<file path="src/rtl/debounce_sync.sv">
// Debounce and synchronize one raw asynchronous level input into a clean clk-domain level.
// Emits one-cycle rise/fall strobes and a busy flag while a candidate transition is being qualified.
module debounce_sync #(
    parameter int unsigned SYNC_STAGES   = 2,
    parameter int unsigned STABLE_CYCLES = 16,
    parameter int unsigned CNT_WIDTH     = 5
) (
    input  logic clk,
    input  logic async_reset_n,
    input  logic raw_in,
    output logic db_out,
    output logic rise_pulse,
    output logic fall_pulse,
    output logic busy
);

    localparam logic [1:0] ST_LOW     = 2'd0;
    localparam logic [1:0] ST_TO_HIGH = 2'd1;
    localparam logic [1:0] ST_HIGH    = 2'd2;
    localparam logic [1:0] ST_TO_LOW  = 2'd3;

    localparam logic [CNT_WIDTH-1:0] CNT_LAST = CNT_WIDTH'(STABLE_CYCLES - 1);
    localparam logic [CNT_WIDTH-1:0] CNT_ONE  = CNT_WIDTH'(1);

    logic [SYNC_STAGES-1:0] sync_q, sync_d;
    logic                   sync_in;

    logic [1:0]           state_q, state_d;
    logic [CNT_WIDTH-1:0] cnt_q, cnt_d;
    logic                 db_q, db_d;
    logic                 rise_q, rise_d;
    logic                 fall_q, fall_d;
    logic                 busy_q, busy_d;

    // Stage 0 samples raw_in; the FSM only ever looks at the last stage.
    always_comb begin
        sync_d  = {sync_q[SYNC_STAGES-2:0], raw_in};
        sync_in = sync_q[SYNC_STAGES-1];
    end

    always_comb begin
        state_d = state_q;
        cnt_d   = cnt_q;
        db_d    = db_q;
        rise_d  = 1'b0;
        fall_d  = 1'b0;
        case (state_q)
            ST_LOW: begin
                if (sync_in) begin
                    state_d = ST_TO_HIGH;
                    cnt_d   = '0;
                end
            end
            ST_TO_HIGH: begin
                if (!sync_in) begin
                    state_d = ST_LOW;
                    cnt_d   = '0;
                end else if (cnt_q == CNT_LAST) begin
                    state_d = ST_HIGH;
                    cnt_d   = '0;
                    db_d    = 1'b1;
                    rise_d  = 1'b1;
                end else begin
                    cnt_d = cnt_q + CNT_ONE;
                end
            end
            ST_HIGH: begin
                if (!sync_in) begin
                    state_d = ST_TO_LOW;
                    cnt_d   = '0;
                end
            end
            ST_TO_LOW: begin
                if (sync_in) begin
                    state_d = ST_HIGH;
                    cnt_d   = '0;
                end else if (cnt_q == CNT_LAST) begin
                    state_d = ST_LOW;
                    cnt_d   = '0;
                    db_d    = 1'b0;
                    fall_d  = 1'b1;
                end else begin
                    cnt_d = cnt_q + CNT_ONE;
                end
            end
            default: begin
                state_d = ST_LOW;
                cnt_d   = '0;
                db_d    = 1'b0;
            end
        endcase
        // busy is registered alongside the state so it tracks state_q exactly.
        busy_d = (state_d == ST_TO_HIGH) || (state_d == ST_TO_LOW);
    end

    always_ff @(posedge clk or negedge async_reset_n) begin
        if (!async_reset_n) begin
            sync_q  <= '0;
            state_q <= ST_LOW;
            cnt_q   <= '0;
            db_q    <= 1'b0;
            rise_q  <= 1'b0;
            fall_q  <= 1'b0;
            busy_q  <= 1'b0;
        end else begin
            sync_q  <= sync_d;
            state_q <= state_d;
            cnt_q   <= cnt_d;
            db_q    <= db_d;
            rise_q  <= rise_d;
            fall_q  <= fall_d;
            busy_q  <= busy_d;
        end
    end

    assign db_out     = db_q;
    assign rise_pulse = rise_q;
    assign fall_pulse = fall_q;
    assign busy       = busy_q;

endmodule

</file>
<file path="config.mk">
export PLATFORM = ihp-sg13g2
export DESIGN_NAME = debounce_sync
export DESIGN_NICKNAME = d
export VERILOG_FILES = /design/src/rtl/debounce_sync.sv
export SDC_FILE = /design/constraint.sdc
export NUM_CORES = 1
export LEC_CHECK = 0
export ABC_AREA = 1
export BUFFER_PORTS_ARGS = -buffer_cell sg13g2_buf_4
export CORE_AREA = 24 24 87 90
export DETAILED_ROUTE_END_ITERATION = 16
export DIE_AREA = 0 0 111 114
export HOLD_SLACK_MARGIN = 0.02
export REMOVE_ABC_BUFFERS = 1
export SYNTH_ARGS = -nofsm -noshare
export SYNTH_HDL_FRONTEND = slang
export SYNTH_SLANG_ARGS = --single-unit
</file>
<file path="constraint.sdc">
create_clock -name clk -period 1.9 [get_ports clk]
set_input_delay 0.38 -clock clk [delete_from_list [all_inputs] [get_ports clk]]
set_output_delay 0.38 -clock clk [all_outputs]
set_load 0.01 [all_outputs]
</file>
==> Yosys cells after proc, flatten, opt, wreduce, memory -nomap -nowiden <==
Index checks and enable logic that the tools add are counted.
{ "op_classes": {"addsub": 1, "eq_ne": 12, "n_mux": 23, "n_reduce_logical": 5} }
{ "op_table": {"columns": ["operator", "count"], "rows": [
  ["$mux 5", 5],
  ["$pmux 5 s4", 1],
  ["$mux 2", 6],
  ["$ne 2x2->1 const B", 6],
  ["$mux 1", 9],
  ["$pmux 2 s4", 1],
  ["$eq 2x2->1 const B", 3],
  ["$add 5x1->5 const B", 1],
  ["$eq 5x4->1 const B", 1],
  ["$reduce_and 5->1", 1],
  ["$eq 2x1->1 const B", 2],
  ["$logic_not 2->1", 1],
  ["$pmux 1 s2", 1],
  ["$reduce_and 2->1", 1],
  ["$reduce_bool 2->1", 1],
  ["$logic_or 1x1->1", 1]
]} }
{ "totals": {"reg_bits": 13, "in_bits": 3, "output_inout_bits": 4, "wordCells": 48} }

==> Longest topological paths before layout <==
Gate-level depths: netlist (run 1).
{ "logic_depth": {"depth_word": 6, "mapped_depth": 5, "mapped_depth_nobuf": 5} }

==> Worst setup path after synthesis (run 1) <==
Ideal clock, no wire load.
{ "synth_timing": {"kind": "register to register", "start": "register state_q[1]", "end": "register cnt_q[3]", "setup_time_ns": 0.127, "arrival_ns": 0.583, "t_required_ns": 1.773, "path_slack_ns": 1.190, "stages_incl_launch_ff": 5, "n_path_buf": 0, "period_less_slack_ns": 0.710, "cell_sequence": "dfrbpq_1 -> xnor2_1 -> nor2_2 -> nand2_2 -> o21ai_1"} }
{ "synth_via": {"elab_chain_cells": 3, "elab_cells_between_ends": 8, "cone_classes": "5 x eq/ne; 1 x mux; 2 x reduce/logical"} }
{ "synth_lines": {"columns": ["element", "line_no", "source"], "rows": [
  ["start, declared", "28", "logic [1:0] state_q, state_d;"],
  ["start signal, assigned", "107", "state_q <= state_d;"],
  ["$eq 2x2->1 / $logic_not 2->1 (equally long branches)", "47", "case (state_q)"],
  ["$ne 2x2->1 (no source line)", null, null],
  ["$reduce_and 2->1 (no source line)", null, null],
  ["end signal, assigned", "108", "cnt_q <= cnt_d;"],
  ["end, declared", "29", "logic [CNT_WIDTH-1:0] cnt_q, cnt_d;"]
]} }
Several ways; a longest one is shown, not always the timed one.
A chain may end at the register's enable or synchronous reset.

==> Worst setup path in the final report (run 1) <==
{ "layout_timing": {"start": "register db_q (netlist: db_out)", "end": "output port db_out"} }
{ "layout_lines": {"columns": ["element", "line_no", "source"], "rows": [
  ["start, declared", "30", "logic db_q, db_d;"],
  ["start signal, assigned", "101", "db_q <= 1'b0;"],
  ["start signal, assigned", "109", "db_q <= db_d;"],
  ["end, declared", "11", "output logic db_out,"]
]} }
No word-level cell between the ends.

==> results of run 1 <==
[power breakdown]
part,switching (mW),total (mW),internal (mW)
Clock,0.0449,0.0765,0.0315
Combinational,0.0116,0.0181,0.00648
Sequential,0.00272,0.347,0.344
Total,0.0592,0.441,0.382
[cells by family after synthesis]
logic type,count (synthesis),share of synthesized area
buf+inv,10,0.05848
flops,12,0.6316
compound gates,9,0.08772
xor+xnor,1,0.01559
simple gates,22,0.2066
[Yosys cell counts]
master / n / area [um^2]
dfrbpq_1: 12 / 587.9
inv_1: 10 / 54.43
nand2_1: 7 / 50.80
o21ai_1: 6 / 54.43
nor2_1: 5 / 36.29
nand3_1: 4 / 36.29
a21oi_1: 3 / 27.22
nand2_2: 3 / 32.66
nor2_2: 1 / 10.89
nor3_1: 1 / 9.072
nor3_2: 1 / 16.33
xnor2_1: 1 / 14.52
[path summary, 6_finish.rpt]
kind	startpoint	endpoint	slack, ns	cells after the start
max	db_out	db_out	1.06	1
min	sync_q[0]	sync_q[1]	0.21	0
max reg2reg	state_q[1]	cnt_q[3]	1.07	4
min reg2reg	sync_q[0]	sync_q[1]	0.21	0
max in group asynchronous	async_reset_n	cnt_q[0]	1.24	2
min in group asynchronous	async_reset_n	sync_q[1]	0.41	1
[per-layer routing]
metal / vias to the layer above / share of wire
Metal2: 153 / 0.50
Metal1: 199 / -
Metal5: - / 0
Metal3: 2 / 0.50
Metal4: 0 / 0.0056
[through the flow]
step | hold slack (ns) | std cells | instance area [um^2]
floorplan | 0.1836 | 54 | 930.8
global placement | 0.1924 | 61 | 1025
detailed placement | 0.1860 | 61 | 1025
CTS | 0.2100 | 64 | 1052
global route | 0.2217 | 64 | 1052
finish | 0.2077 | 64 | 1052
[state kept, by name, summed over array words and instances (netlist names)]
name and cells:
cnt_q 5, sync_q 2, busy 1, db_out 1, fall_pulse 1, state_q 1
rise_pulse 1
[layout make-up]
class | instances | area share
repair buffers | 7 | 0.08966
flip-flops and latches | 12 | 0.5586
multi-input cells | 32 | 0.2741
inverters | 10 | 0.05172
clock buffers | 3 | 0.02586
==> results_dict.tcl, run 1 <==
set metrics [dict create \
    status "completed" \
    die_h_um 114 \
    crit_path_top_delay_cell "dfrbpq_1" \
    overflow 0 \
    metal2_length_um 621 \
    hold_viol_final 0 \
    dieWidth_um 111 \
    dieArea_um2 12650 \
    ys_ff_latch 12 \
    max_slew_margin 0.9054 \
    layout.nets 69 \
    cp_num_buf_inv 1 \
    num_io_pins 7 \
    wl_metal3_um 622 \
    numCtsBuffers 3 \
    drv_fanout 0 \
    firstDrtPassIters 3 \
    regArea_um2 587.9 \
    final_common_cell "dfrbpq_1" \
    area.growth.synth_to_final_pct 13.06 \
    yosysWarnings 1 \
    finClkSkew_ns 0.006204 \
    cts.htree.levels 1 \
    finalCritPeriodShare 0.4413 \
    metal2_usage 0.03471 \
    numPortBuffers 6 \
    grt_pass1_wl_mm 2.152 \
    metal4_wirelength_um 7 \
    utilization 0.2767 \
    start_util 0.2448 \
    clkTransAtPathRegs_ns 0.06 \
    tightest_slew_ns 0.2372 \
    grt_pass1_vias 378 \
    num_vias 354 \
    ys_types 12 \
    max_freq_mhz 1193 \
    postCtsSetupBuffers 0 \
    cts_tree "done" \
    diodes 0 \
    p_leak_nw 175.6 \
    rsz0062_at_grt "no" \
    cpPeakStageDelay_ns 0.20 \
    cts-root-buf "buf_2" \
    yosysSeqAreaShare 0.6316 \
    core_um2 3803 \
    cts_hold_buffers 0 \
    top_usage_layer "Metal2" \
    drc 0 \
    use_metal4 0 \
    ant_nets 0 \
    power.total_uw 441.5 \
    nFillCells 261 \
    fp-row-count 16 \
    dp_slack_ns 1.065 \
    path_cells "buf_4" \
    grt_max_degree 8 \
    drt-wirelength-per-cell_um 19.55 \
    dp_hpwl_mm 1.015 \
    power_density_nw_per_um2 419.5 \
    drtIter0Drc 14 \
    clockBufferDepth 2 \
    drive_gt1_frac 0.2188 \
    syn_inst 54 \
    cp-start-kind "flop" \
    setup_viol 0 \
    antenna_found_initial 0 \
    irDropWorstVdd_uv 3708 \
    gp_congestion 0.4787 \
    final_cell_mix "dfrbpq_1, inv_1, nand2_1" \
    drv_slew 0 \
    critPathArrivalTime_ns 0.46 \
    maxCapViolCount 0 \
    timing_worst_setup_path_type "reg2out" \
    critPathTopFamily "flip-flops" \
    worstPathMaxFanout 2 \
    drt-total-wl_mm 1.251 \
    clk_latency_ns 0.16 \
    multi_input_area_um2 288.5 \
    cp-end-kind "primary output" \
    layout_min_cycle_time_ns 0.8384 \
    cp.required_ns 1.52 \
    use_metal3 0.03097 \
    grt_util_all_layers 0.01635 \
    via_per_inst 5.531 \
    cts.sinks 12 \
    tns_ns 0 \
    synth.cell_area_um2 930.8 \
    taps 0 \
    worstHoldPathType "reg2reg" \
    fin_ws_ns 1.062 \
    avgSynthCellArea_um2 17.24 \
    cts_resized 0 \
]
(Power assumes the default switching activity.)
==> run 2: changes to the inputs <==
clock period = 0.8 ns   (was 1.9 ns; I/O delays follow)
==> run 2 against run 1 <==
The run now ends with setup timing unresolved. Critical path depth increased by 3. Global-route usage about the same. Sequential share of layout area decreased by 2.9 points. Total power rose by 140%. Count of clock-buffer cells in the layout unchanged. Critical endpoint is now cnt_q[3]. Largest cell class unchanged. Largest power group unchanged. Highest routed layer unchanged.
==> results_dict.tcl, run 2 (synthesis results as in run 1) <==
set metrics [dict create \
    cts_tree "done" \
    dieArea_um2 12650 \
    clk_latency_ns 0.16 \
    worstHoldPathType "in2reg" \
    largest_reg_flops 5 \
    grt_pass1_wl_mm 2.260 \
    clkTransAtPathRegs_ns 0.06 \
    grt_max_degree 8 \
    internal_power_uw 915.8 \
    violations "setup timing" \
    irDropWorstVdd_uv 12980 \
    hold_viol_final 0 \
    rsz0062_at_grt "yes" \
    crit_path_top_delay_cell "dfrbpq_2" \
    die_h_um 114 \
    path_cells "xnor2_1 -> nor2_2 -> nand2_2 -> o21ai_1" \
    rr_startpoint "sync_q[1]" \
    power_frac_seq 0.782 \
    diodes 0 \
    taps 0 \
    layout.nets 77 \
    final_common_cell "inv_1" \
    drt-total-wl_mm 1.406 \
    cp-end-kind "flop" \
    firstDrtPassIters 4 \
    whs_endpoint "sync_q[0]" \
    drv_slew 0 \
    numCtsBuffers 3 \
    cp-start-kind "flop" \
    numPortBuffers 6 \
    cpPeakStageDelay_ns 0.20 \
    max_slew_margin 0.9061 \
    regMostFlops "cnt_q" \
    drv_fanout 0 \
    cts.sinks 12 \
    cts-root-buf "buf_2" \
    tns_ns -0.02252 \
    fin_ws_ns -0.01959 \
    critPathTopFamily "flip-flops" \
    area.growth.synth_to_final_pct 20.47 \
    r2r_cells 4 \
    max_freq_mhz 1220 \
    finalCritPeriodShare 1.024 \
    rrSetupSlack_ns -0.02 \
    cp_num_buf_inv 0 \
    power_switching_share 0.1341 \
    start_util 0.2448 \
    fin_area_um2 1121 \
    p_sw_uw 141.9 \
    critPathArrivalTime_ns 0.85 \
    cts_hold_buffers 0 \
    num_io_pins 7 \
    whs_ns 0.08022 \
    placed_cell_area_um2 1041 \
    p_clk_frac 0.169 \
    finClkSkew_ns 0.004354 \
    p_leak_nw 170.1 \
    drtIter0Drc 18 \
    utilization 0.2948 \
    layout.cells.non_filler 72 \
    num_vias 407 \
    reg2reg_to "cnt_q[3]" \
    hold_depth 1 \
    grt_util_all_layers 0.01676 \
    reg.largest.list "cnt_q: 5 flops, sync_q: 2 flops" \
    cts.htree.levels 1 \
    fp-row-count 16 \
    timing_worst_setup_path_type "reg2reg" \
    tightest_slew_ns 0.2354 \
    overflow 0 \
    dp_hpwl_mm 1.029 \
    worstPathMaxFanout 5 \
    cp.required_ns 0.83 \
    final_cell_mix "inv_1, dfrbpq_1, buf_1" \
    gp_congestion 0.4787 \
    antenna_found_initial 0 \
    setup_viol 2 \
    dpl.cell_count 63 \
    maxCapViolCount 0 \
    dieWidth_um 111 \
    min_from "raw_in" \
    layout_min_cycle_time_ns 0.8196 \
    via_per_inst 5.653 \
    p_comb_frac 0.049 \
    grt_pass1_vias 386 \
    clockBufferDepth 2 \
    drc 0 \
    drt-wirelength-per-cell_um 19.53 \
    core_um2 3803 \
    ant_nets 0 \
    power_density_nw_per_um2 943.4 \
    drive_gt1_frac 0.2639 \
    status "complete, but fails checks" \
]
run 2: cell count changes in the layout (fill, tap and decap cells not counted), sizes merged:
cell	before	now
buf	10	18
run 2: area by class of cell:
class,count,area [um^2]
fill,265,2682
sequential,12,593.3
multi-input combinational,32,292.1
timing repair buffer,15,154.2
inverter,10,54.43
clock buffer,3,27.22
run 2: worst max-delay path by stage:
stage	slack, ns	end	start	cells after the start
after floorplan	0.09	cnt_q[3]	state_q[1]	4
after global routing	-0.06	cnt_q[3]	sync_q[1]	4
after global placement	0.03	cnt_q[3]	sync_q[1]	4
after detailed placement	0.00002	cnt_q[3]	sync_q[1]	4
final	-0.02	cnt_q[3]	sync_q[1]	4
after CTS	0.003	cnt_q[3]	state_q[1]	4
run 2: routing by layer:
| layer | GRT usage | vias up | wire length, um |
|---|---|---|---|
| Metal5 | 0 | - | 0 |
| Metal4 | 0 | 0 | 31 |
| Metal3 | 0.03041 | 8 | 671 |
| Metal2 | 0.03741 | 183 | 703 |
| Metal1 | - | 216 | - |
run 2: per-stage QoR:
step           setup slack, ns  power, mW
5_1_grt               -0.06403      1.092
2_1_floorplan          0.08986     0.8588
3_3_place_gp           0.02995     0.8810
4_1_cts               0.003405      1.061
3_5_place_dp        0.00002176     0.8826
6_report              -0.01959      1.058
run 2: power by group through the flow:
stage	Combinational [mW]	Clock (mW)	Sequential, mW
floorplan	0.0219	0	0.837
CTS	0.0482	0.189	0.824
global placement	0.0438	0	0.837
global route	0.0584	0.207	0.826
detailed placement	0.0451	0	0.838
finish	0.0517	0.179	0.827
run 2: what timing repair did:
item / CTS / global route
resized for setup: 1 / 3
pin swaps: 2 / 3
setup buffers: 3 / 3
setup endpoints to repair: 2 / 8
